--- src/rtl/if_stage.sv ---
// Instruction-fetch stage: owns the architectural PC, drives the instruction
// ROM address and registers the fetched word into the IF/ID latch.
module if_stage #(
    parameter logic [31:0] RESET_PC   = 32'h0000_3000,
    parameter int unsigned IMEM_WORDS = 1024,
    parameter logic [31:0] NOP_WORD   = 32'h0000_0000
) (
    input  logic        clk,
    input  logic        reset,
    input  logic        stall,
    input  logic        flush,
    input  logic        redirect,
    input  logic [31:0] npc_in,
    output logic [31:0] imem_addr,
    input  logic [31:0] imem_rdata,
    output logic [31:0] id_instr,
    output logic [31:0] id_pc,
    output logic [31:0] id_pc4,
    output logic        id_valid,
    output logic        id_fault,
    output logic [31:0] fault_pc,
    output logic        fault_seen
);

    // Range bounds carried in 33 bits so the top of ROM never wraps to zero.
    localparam logic [32:0] PcLo = {1'b0, RESET_PC};
    localparam logic [32:0] PcHi = {1'b0, RESET_PC} + 33'(4 * IMEM_WORDS);

    logic [31:0] pc_q,         pc_d;
    logic [31:0] id_instr_q,   id_instr_d;
    logic [31:0] id_pc_q,      id_pc_d;
    logic        id_valid_q,   id_valid_d;
    logic        id_fault_q,   id_fault_d;
    logic [31:0] fault_pc_q,   fault_pc_d;
    logic        fault_seen_q, fault_seen_d;

    logic [32:0] pcWide;
    logic        fetchFault;

    assign pcWide     = {1'b0, pc_q};
    assign fetchFault = (pc_q[1:0] != 2'b00) || (pcWide < PcLo) || (pcWide >= PcHi);

    // PC select: a stall drops any redirect because decode re-presents it later.
    always_comb begin
        pc_d = pc_q;
        if (!stall) begin
            if (redirect) begin
                pc_d = npc_in;
            end else begin
                pc_d = pc_q + 32'd4;
            end
        end
    end

    // IF/ID capture; the delay-slot word at the current PC always enters here.
    always_comb begin
        id_instr_d   = id_instr_q;
        id_pc_d      = id_pc_q;
        id_valid_d   = id_valid_q;
        id_fault_d   = id_fault_q;
        fault_pc_d   = fault_pc_q;
        fault_seen_d = fault_seen_q;
        if (flush) begin
            id_instr_d = NOP_WORD;
            id_pc_d    = pc_q;
            id_valid_d = 1'b0;
            id_fault_d = 1'b0;
        end else if (!stall) begin
            id_pc_d    = pc_q;
            id_valid_d = 1'b1;
            id_fault_d = fetchFault;
            id_instr_d = fetchFault ? NOP_WORD : imem_rdata;
            if (fetchFault && !fault_seen_q) begin
                fault_pc_d   = pc_q;
                fault_seen_d = 1'b1;
            end
        end
    end

    always_ff @(posedge clk) begin
        if (reset) begin
            pc_q         <= RESET_PC;
            id_instr_q   <= NOP_WORD;
            id_pc_q      <= RESET_PC;
            id_valid_q   <= 1'b0;
            id_fault_q   <= 1'b0;
            fault_pc_q   <= 32'h0000_0000;
            fault_seen_q <= 1'b0;
        end else begin
            pc_q         <= pc_d;
            id_instr_q   <= id_instr_d;
            id_pc_q      <= id_pc_d;
            id_valid_q   <= id_valid_d;
            id_fault_q   <= id_fault_d;
            fault_pc_q   <= fault_pc_d;
            fault_seen_q <= fault_seen_d;
        end
    end

    assign imem_addr  = pc_q;
    assign id_instr   = id_instr_q;
    assign id_pc      = id_pc_q;
    assign id_pc4     = id_pc_q + 32'd4;
    assign id_valid   = id_valid_q;
    assign id_fault   = id_fault_q;
    assign fault_pc   = fault_pc_q;
    assign fault_seen = fault_seen_q;

endmodule
--- config.mk ---
export PLATFORM = ihp-sg13g2
export DESIGN_NAME = if_stage
export DESIGN_NICKNAME = d
export VERILOG_FILES = /design/src/rtl/if_stage.sv
export SDC_FILE = /design/constraint.sdc
export NUM_CORES = 1
export LEC_CHECK = 0
export ABC_AREA = 1
export BUFFER_PORTS_ARGS = -buffer_cell sg13g2_buf_2
export CORE_ASPECT_RATIO = 0.5
export CORE_MARGIN = 22
export CORE_UTILIZATION = 45
export CTS_CLUSTER_SIZE = 8
export DETAILED_ROUTE_END_ITERATION = 8
export GPL_TIMING_DRIVEN = 0
export PLACE_DENSITY = 0.69
export RECOVER_POWER = 50
export SKIP_CTS_REPAIR_TIMING = 1
export SYNTH_ARGS = -nofsm -noshare
export SYNTH_HDL_FRONTEND = slang
export SYNTH_SLANG_ARGS = --single-unit
--- constraint.sdc ---
create_clock -name clk -period 9.3 [get_ports clk]
set_clock_uncertainty 0.05 [all_clocks]
set_input_delay 1.86 -clock clk [delete_from_list [all_inputs] [get_ports clk]]
set_output_delay 1.86 -clock clk [all_outputs]
set_load 0.05 [all_outputs]
Yosys cells after proc, flatten, opt, wreduce, memory -nomap -nowiden
Cells that the tools add are included.
{ "classes": {"n_addsub": 2, "n_lt_le_gt_ge": 2, "n_eq_ne": 1, "n_mux": 4, "n_bitwise": 2, "reduce_logical": 7} }
{ "ops": {"columns": ["cell", "n"], "rows": [
  ["$mux W32", 4],
  ["$add A32 B3 Y32 const B", 2],
  ["$ge A32 B15 Y1 const B", 1],
  ["$lt A32 B14 Y1 const B", 1],
  ["$reduce_and A3 Y1", 1],
  ["$logic_or A1 B1 Y1", 2],
  ["$ne A2 B1 Y1 const B", 1],
  ["$not A1 Y1", 2],
  ["$reduce_bool A2 Y1", 1],
  ["$reduce_or A2 Y1", 1],
  ["$logic_and A1 B1 Y1", 1],
  ["$logic_not A1 Y1", 1]
]} }
{ "word_totals": {"register_bits": 131, "word_cells": 25} }

Longest topological paths before layout
Gate-level depths: netlist of run 1.
{ "logic_depth": {"ltp_word": 5, "mapped_depth": 21, "mapped_depth_nobuf": 21} }

Worst setup path before layout of run 1
OpenSTA, ideal clock, no wires.
{ "synth_timing": {"kind": "register to output", "startpoint": "register id_pc_q[3], in the netlist id_pc[3]", "endpoint": "output id_pc4[30]", "t_arrival_ns": 2.809, "required_ns": 7.390, "path_slack_ns": 4.581, "path_stages_with_launch": 21, "cell_sequence": "dfrbpq_1 nand2_1 nor2_1 nand2_1 nor2_1 nand2_1 nor2_1 nand2_1 nor2_2 nand2_1 nor3_2 nand4_1 nor2_1 nand2_1 nor2_2 nand3_1 nor3_2 nand4_1 nor3_2 nand2_1 xnor2_1"} }
{ "synth_via": {"elab_chain_len": 1} }
{ "synth_rtl": {"columns": ["element", "line", "rtl"], "rows": [
  ["from (decl)", "31", "logic [31:0] id_pc_q, id_pc_d;"],
  ["from (signal assigned)", "92", "id_pc_q <= id_pc_d;"],
  ["$add A32 B3 Y32", "103", "assign id_pc4 = id_pc_q + 32'd4;"],
  ["to (decl)", "18", "output logic [31:0] id_pc4,"]
]} }
No other way between the ends.

Final worst setup path of run 1
{ "layout_timing": {"startpoint": "register id_pc_q[3], in the netlist id_pc[3]", "endpoint": "output id_pc4[31]"} }
The elaborated chain is that of the path after synthesis.

==> impl_summary.txt, run 1 <==
----------------------------------------------------
[STA]
  Number of hold-slack violations in the final timing report ... 0
  Share of the cycle needed by the critical path after routing ... 56.6%
  Post-route minimum period ... 5270 ps
  Sum Neg Setup Slack ... 0 ps
  Max_slew headroom ... 80.4%
  Setup violators final ... 0
  Highest attainable clock frequency ... 0.190 GHz
  Setup repair after global routing missed its margin ... false
  Max-fanout violation count ... 1
  Slew at the pin closest to its max-slew limit ... 491 ps
  Setup ws final ... 4030 ps
  Hold_ws ... 233 ps
  Final slew viol count ... 0

[Clock tree]
  H-tree lvl count ... 5
  Longest Clk Path Bufs ... 3
  Clock transition at the registers of the reported paths ... 20 ps
  Clock sinks ... 131
  Clk Latency, worst-skew pair ... 370 ps
  Clock Tree Root ... sg13g2_buf_8
  TritonCTS clock tree ... built
  Clock buffers created by TritonCTS ... 49

[Flow run]
  Max-capacitance violation count ... 0

[Yosys]
  Post-synthesis cell type count ... 25
  Top area cells in the synthesized netlist ... sg13g2_dfrbpq_1 (54%), sg13g2_a21oi_1 (8.5%), sg13g2_o21ai_1 (7.4%), sg13g2_xnor2_1 (5.6%), sg13g2_inv_1 (5.3%)
  Number of cells produced by synthesis ... 740
  Fraction of the yosys area taken by sequential cells ... 54.2%
  Synth warn ... 1
  Biggest area consumer among synthesized cells ... sg13g2_dfrbpq_1
  Post-Syn Area per Cell ... 16.0 um^2
  Summed instance area of the synthesized netlist ... 11800 um^2
  Number of flip-flops and latches in the synthesized netlist ... 131
  Area share of the leading cell type in the synthesized netlist ... 54.2%

[Critical path]
  Worst flop-to-flop path startpoint ... imem_addr[2]
  Reg2Reg Setup Slack ... 6060 ps
  Crit-path max cell delay ... 230 ps
  Largest fanout on the critical path ... 4
  Sequence of cells on the critical path ... nand2_1 -> nor2_1 -> nand2_1 -> nor2_1 -> nand2_1 -> nor2_1 -> nand2_1 -> nor2_2 -> nand2_1 -> nor3_2 -> nand4_1 -> nor2_1 -> nand2_1 -> nor2_2 -> nand3_1 -> nor3_2 -> nand4_1 -> nor3_2 -> nand3_1 -> nand2_1 -> nand2_1 -> buf_2
  Startpoint Class ... flop
  Critical path data arrival time ... 3360 ps
  Most frequent cell on the critical path ... sg13g2_nand2_1
  Reg-to-reg critical path endpoint ... imem_addr[31]
  Critical path's slowest cell ... sg13g2_nand4_1
  Critical path start-end classification ... reg -> out
  Crit path capture type ... output port
  Worst reg2reg path depth ... 15
  Critical Path RT ... 7390 ps

[Placement]
  Post-placement worst setup slack ... 4330 ps
  Gpl congestion ... 0.542
  DP HPWL ... 26500 um
  Buffers on Ports ... 230
  Dpl cell area ... 15200 um^2

[Pwr]
  Internal Power ... 1.35 mW
  Switching power ... 0.359 mW
  Portion of total power attributed to the clock network ... 42.0%
  Sequential fraction of design power ... 47.5%
  Fraction of power consumed by combinational cells ... 10.6%
  Share of total power consumed by net switching ... 20.9%
  Peak supply drop ... 1590 uV
  Cell leakage power ... 678 nW
  Power per cell area ... 104 nW/um^2
  Total power after layout ... 1.71 mW

[Global routing]
  Number of global-route vias before repair ... 6592
  Overall routing resource usage ... 9.82%
  Antenna violations before repair ... 0
  Global-route wire length before repair ... 48400 um
  Maximum number of pins on one net before global-route repair ... 17
  Grt ovf ... 0

[Outcome]
  Violated checks ... fanout limit
  Result of the run ... complete, but fails checks

[Floorplan]
  Number of placed I/O pins ... 232
  Die outline area ... 43400 um^2
  Tap cells ... 0
  Total core area ... 26000 um^2
  Die X ... 273 um
  Placement Rows ... 30
  Initial Util ... 45.6%
  Die outline height ... 159 um

[Detailed routing]
  Routed length on Metal4 ... 959 um
  DR iter-0 viols ... 344
  Number of remaining DRC errors ... 0
  Number of vias in the routed layout ... 6481
  Antenna Violating Nets Remaining ... 0
  Detailed Routing Iterations Pass 1 ... 4
  Aggregate routed wire length ... 32500 um
  Routed len/inst ... 27.1 um
  Detail Route Metal3 WL ... 13100 um
  Metal2 Routed Length ... 18400 um
  Routed vias/inst ... 5.41

[Final layout]
  Sequential Area ... 6420 um^2
  Number of nets in the layout ... 1266
  Area taken by multi-input logic gates ... 4280 um^2
  Area of all placed cells without fillers ... 16500 um^2
  # diodes ... 0
  Share of layout cells above drive strength 1 ... 14.1%
  Signed area change from the synthesized netlist to the final layout ... 39.3%
  # fillers ... 1420

[Min path]
  Worst hold path endpoint ... fault_pc[18]
  Tightest Hold Check Type ... reg -> reg
  Count of cells along the worst hold path ... 2
  Startpoint of the tightest hold check path ... fault_pc[18]

----------------------------------------------------
==> flip-flops by register name (all words and copies together), names as in the netlist <==
name,count
fault_pc,32
fault_seen,1
id_fault,1
id_instr,32
id_pc,32
id_valid,1
imem_addr,32
==> layer usage <==
metal | vias up | part of all wire, % | track usage (%)
Metal2 | 2960 | 57 | 25.9
Metal4 | 4 | 3.0 | 0
Metal5 | - | 0.025 | 0
Metal1 | 3366 | - | -
Metal3 | 151 | 40 | 14.5
==> stage by stage <==
| step | instances | util (%) |
|---|---|---|
| CTS | 1198 | 64.4 |
| global route | 1198 | 63.6 |
| finish | 1198 | 63.6 |
| floorplan | 870 | - |
| global placement | 1100 | 57.3 |
| detailed placement | 1146 | 58.6 |
==> layout make-up <==
class,count,share of cell area [%]
sequential,131,38.9
multi-input combinational,433,26.0
timing repair buffer,276,13.3
clock buffer,49,9.12
tie,131,5.76
inverter,116,3.83
buffer,59,3.09
clock inverter,3,0.0990
==> how the worst max path moves through the flow <==
stage / from / to / slack (ps) / cells after the start
after floorplan: id_pc[3] / id_pc4[30] / 4580 / 20
after global placement: id_pc[3] / id_pc4[30] / 4400 / 21
after global routing: id_pc[3] / id_pc4[30] / 3550 / 21
after detailed placement: id_pc[3] / id_pc4[31] / 4330 / 22
final: id_pc[3] / id_pc4[31] / 4030 / 22
after CTS: id_pc[3] / id_pc4[31] / 3950 / 22
==> power by group through the flow <==
stage | Sequential, mW | Clock (mW) | Combinational (mW)
after floorplan | 0.863 | 0 | 0.0737
after global placement | 0.818 | 0 | 0.179
after detailed placement | 0.819 | 0 | 0.187
after CTS | 0.814 | 0.724 | 0.188
after global routing | 0.816 | 0.751 | 0.196
final | 0.813 | 0.719 | 0.181
==> synth_stat cells <==
cell and n:
sg13g2_nor4_1 5, sg13g2_nor2_2 3, sg13g2_buf_8 5, sg13g2_nand2b_1 4
sg13g2_inv_1 116, sg13g2_nor2b_1 1, sg13g2_a21oi_1 111, sg13g2_and2_1 1
sg13g2_dfrbpq_1 131, sg13g2_tiehi 1, sg13g2_nor3_1 4, sg13g2_nand4_1 8
sg13g2_xnor2_1 46, sg13g2_buf_1 54, sg13g2_nand3_1 40, sg13g2_nand3b_1 1
sg13g2_xor2_1 1, sg13g2_nor2_1 19, sg13g2_a221oi_1 25, sg13g2_nand2_2 1
sg13g2_o21ai_1 97, sg13g2_nor2b_2 1, sg13g2_nand2_1 56, sg13g2_a22oi_1 1
sg13g2_nor3_2 8
==> cell usage in the layout (no fill, tap or decap), drive strengths merged <==
master / count
dfrbpq: 131
nand4: 8
nand3: 40
nand3b: 1
a22oi: 1
nor2b: 2
nor3: 12
inv: 119
nand2b: 4
nand2: 57
nor4: 5
and2: 1
o21ai: 97
nor2: 22
a21oi: 111
xor2: 1
tiehi: 131
buf: 384
a221oi: 25
xnor2: 46
==> kinds of logic after synthesis <==
kind of cell           synth area share [%]
AO/OA/AOI/OAI                          19.1
XOR/XNOR                               5.76
buffers and inverters                  9.63
flip-flops                             54.2
other                                0.0613
AND/OR/NAND/NOR                        11.3
==> critical path, delay by kind of cell (launching register included) <==
family,cells,cell delay (ps)
simple gates,21,2640
flops,1,210
buf+inv,1,140
Note: power is estimated with default switching activity, not from simulation.
==> inputs of run 2 (changes only) <==
--- a/config.mk
+++ b/config.mk
@@ -5,7 +5,7 @@
 export SDC_FILE = /design/constraint.sdc
 export NUM_CORES = 1
 export LEC_CHECK = 0
-export ABC_AREA = 1
+export ABC_AREA = 0
 export BUFFER_PORTS_ARGS = -buffer_cell sg13g2_buf_2
 export CORE_ASPECT_RATIO = 0.5
 export CORE_MARGIN = 22
@@ -13,7 +13,7 @@
 export CTS_CLUSTER_SIZE = 8
 export DETAILED_ROUTE_END_ITERATION = 8
 export GPL_TIMING_DRIVEN = 0
-export PLACE_DENSITY = 0.69
+export PLACE_DENSITY = 0.71
 export RECOVER_POWER = 50
 export SKIP_CTS_REPAIR_TIMING = 1
 export SYNTH_ARGS = -nofsm -noshare
==> constraint.sdc (replaced) <==
create_clock -name clk -period 4.44 [get_ports clk]
set_clock_uncertainty 0.05 [all_clocks]
set_input_delay 0.888 -clock clk [delete_from_list [all_inputs] [get_ports clk]]
set_output_delay 0.888 -clock clk [all_outputs]
set_load 0.05 [all_outputs]
==> run 2 against run 1 <==
Net effect: the run still ends with fanout limit unresolved; clock power increased by 110%; register-to-register slack worse by 3600 ps; die area up 5.3%; hold slack improved by 9.7 ps; synthesized area up 6.9%; sequential cell count did not move; cell count up 7.7%; combinational power rose by 70%; sequential share of layout area is 1.9 points lower; critical path type unchanged.
==> impl_summary.txt, run 2 <==
----------------------------------------------------
[Placement]
  Buffers on Ports ... 228
  DP HPWL ... 30000 um
  Gpl congestion ... 0.549
  Dpl cell area ... 16100 um^2
  Post-placement worst setup slack ... 1780 ps
  Post-placement cell count ... 1238

[Critical path]
  Critical path start-end classification ... reg -> out
  Start point of the critical path ... id_pc[2]
  Crit path capture type ... output port
  Critical path data arrival time ... 2090 ps
  Critical Path RT ... 3500 ps
  Startpoint Class ... flop
  Largest fanout on the critical path ... 7
  Worst flop-to-flop path startpoint ... imem_addr[3]

[STA]
  Sum Neg Setup Slack ... 0 ps
  Post-route minimum period ... 3030 ps
  Share of the cycle needed by the critical path after routing ... 68.2%
  Setup repair after global routing missed its margin ... false
  Slew at the pin closest to its max-slew limit ... 413 ps
  Max_slew headroom ... 83.5%
  Number of hold-slack violations in the final timing report ... 0
  Highest attainable clock frequency ... 0.330 GHz
  Max-fanout violation count ... 1
  Setup violators final ... 0
  Final slew viol count ... 0
  Setup ws final ... 1410 ps

[Final layout]
  Number of nets in the layout ... 1358
  Area of all placed cells without fillers ... 17400 um^2
  Share of layout cells above drive strength 1 ... 13.5%
  Signed area change from the synthesized netlist to the final layout ... 37.2%
  Commonest cells after routing, fill and taps aside ... sg13g2_buf_1 (243), sg13g2_nand2_1 (157), sg13g2_dfrbpq_1 (131), sg13g2_tiehi (131), sg13g2_buf_2 (120)
  # fillers ... 1561
  Number of non-filler instances in the completed layout ... 1290
  Most common cell after layout, fill and taps aside ... sg13g2_buf_1
  # diodes ... 0

[Yosys]
  Number of cells produced by synthesis ... 826
  Summed instance area of the synthesized netlist ... 12700 um^2
  Number of flip-flops and latches in the synthesized netlist ... 131
  Biggest area consumer among synthesized cells ... sg13g2_dfrbpq_1
  Leading cell types by count after synthesis ... sg13g2_nand2_1 (157), sg13g2_dfrbpq_1 (131), sg13g2_a21oi_1 (119)
  Post-synthesis cell type count ... 31
  Most instantiated flip-flop cell in the synthesis netlist ... sg13g2_dfrbpq_1
  Synth warn ... 1
  Post-Syn Area per Cell ... 15.3 um^2
  Count leader, synth ... sg13g2_nand2_1
  Fraction of the yosys area taken by sequential cells ... 50.7%
  Area share of the leading cell type in the synthesized netlist ... 50.7%
  Top area cells in the synthesized netlist ... sg13g2_dfrbpq_1 (51%), sg13g2_nand2_1 (9.0%), sg13g2_a21oi_1 (8.5%), sg13g2_buf_1 (3.9%), sg13g2_and2_1 (3.5%)

[Detailed routing]
  DR iter-0 viols ... 463
  Number of remaining DRC errors ... 0
  Routed len/inst ... 29.4 um
  Antenna Violating Nets Remaining ... 0
  Metal2 Routed Length ... 20600 um
  Detailed Routing Iterations Pass 1 ... 5
  Number of vias in the routed layout ... 7397
  Detail Route Metal3 WL ... 14900 um
  Routed length on Metal4 ... 2230 um
  Routed vias/inst ... 5.73
  Aggregate routed wire length ... 37900 um

[Clock tree]
  Clock sinks ... 131
  H-tree lvl count ... 5
  Longest Clk Path Bufs ... 3
  Clock transition at the registers of the reported paths ... 20 ps
  Clk Latency, worst-skew pair ... 370 ps
  TritonCTS clock tree ... built
  Clock buffers created by TritonCTS ... 49
  Clock Tree Root ... sg13g2_buf_8

[Min path]
  Tightest Hold Check Type ... reg -> reg
  Startpoint of the tightest hold check path ... fault_pc[28]

[Outcome]
  Result of the run ... complete, but fails checks
  Violated checks ... fanout limit

[Global routing]
  Global-route wire length before repair ... 56700 um
  Number of global-route vias before repair ... 7482
  Antenna violations before repair ... 0
  Grt ovf ... 0
  Maximum number of pins on one net before global-route repair ... 17
  Overall routing resource usage ... 10.8%

[Floorplan]
  Tap cells ... 0
  Die outline area ... 45700 um^2
  Placement Rows ... 31
  Initial Util ... 45.6%
  Die outline height ... 163 um
  Die X ... 281 um
  Total core area ... 27800 um^2
  Number of placed I/O pins ... 232

[Pwr]
  Peak supply drop ... 3810 uV
  Cell leakage power ... 734 nW
  Power per cell area ... 202 nW/um^2

[Flow run]
  Max-capacitance violation count ... 0

----------------------------------------------------
run 2: final timing paths:
path | endpoint | slack [ps] | cells past startpoint
setup / recovery | id_pc4[30] | 1410 | 8
hold / removal | fault_pc[28] | 240 | 2
setup reg to reg | imem_addr[27] | 2510 | 10
hold reg to reg | fault_pc[28] | 240 | 2
run 2: kinds of logic after synthesis:
family	after synthesis	synth area share (%)
xor+xnor	29	3.32
mux	3	0.430
simple gates	384	26.1
compound gates	175	13.2
flops	131	50.7
buf+inv	103	6.20
other cells	1	0.0573
run 2: power breakdown:
| part | internal (mW) | switching, mW |
|---|---|---|
| registers | 1.65 | 0.0259 |
| logic | 0.0860 | 0.222 |
| clock network | 1.07 | 0.455 |
| total | 2.80 | 0.702 |
run 2: final cells by class:
class,count,area [um^2],share of cell area [%]
sequential,131,6420,37.0
multi-input combinational,591,5450,31.4
timing repair buffer,282,2240,12.9
clock buffer,49,1500,8.66
tie,131,951,5.47
buffer,84,679,3.91
inverter,19,103,0.595
clock inverter,3,16.3,0.0940
run 2: metrics by stage:
step	hold slack [ps]	util (%)	total power, mW
floorplan	371	-	1.87
global placement	236	56.4	1.97
detailed placement	240	57.8	1.99
CTS	246	63.3	3.52
global route	265	62.5	3.60
finish	242	62.5	3.50
run 2: critical path: stages, from the launching register on:
cell and delay, ps:
sg13g2_dfrbpq_1 190, sg13g2_buf_8 90, sg13g2_and4_1 170, sg13g2_buf_8 90
sg13g2_nand4_1 310, sg13g2_nor4_2 410, sg13g2_nand4_1 200, sg13g2_xnor2_1 120
sg13g2_buf_2 150
run 2: layer usage:
metal / GRT usage, % / vias up / part of all wire [%]
Metal5: 0 / - / 0.33
Metal1: - / 3696 / -
Metal2: 29.0 / 3364 / 54
Metal3: 15.3 / 325 / 39
Metal4: 0.715 / 12 / 5.9
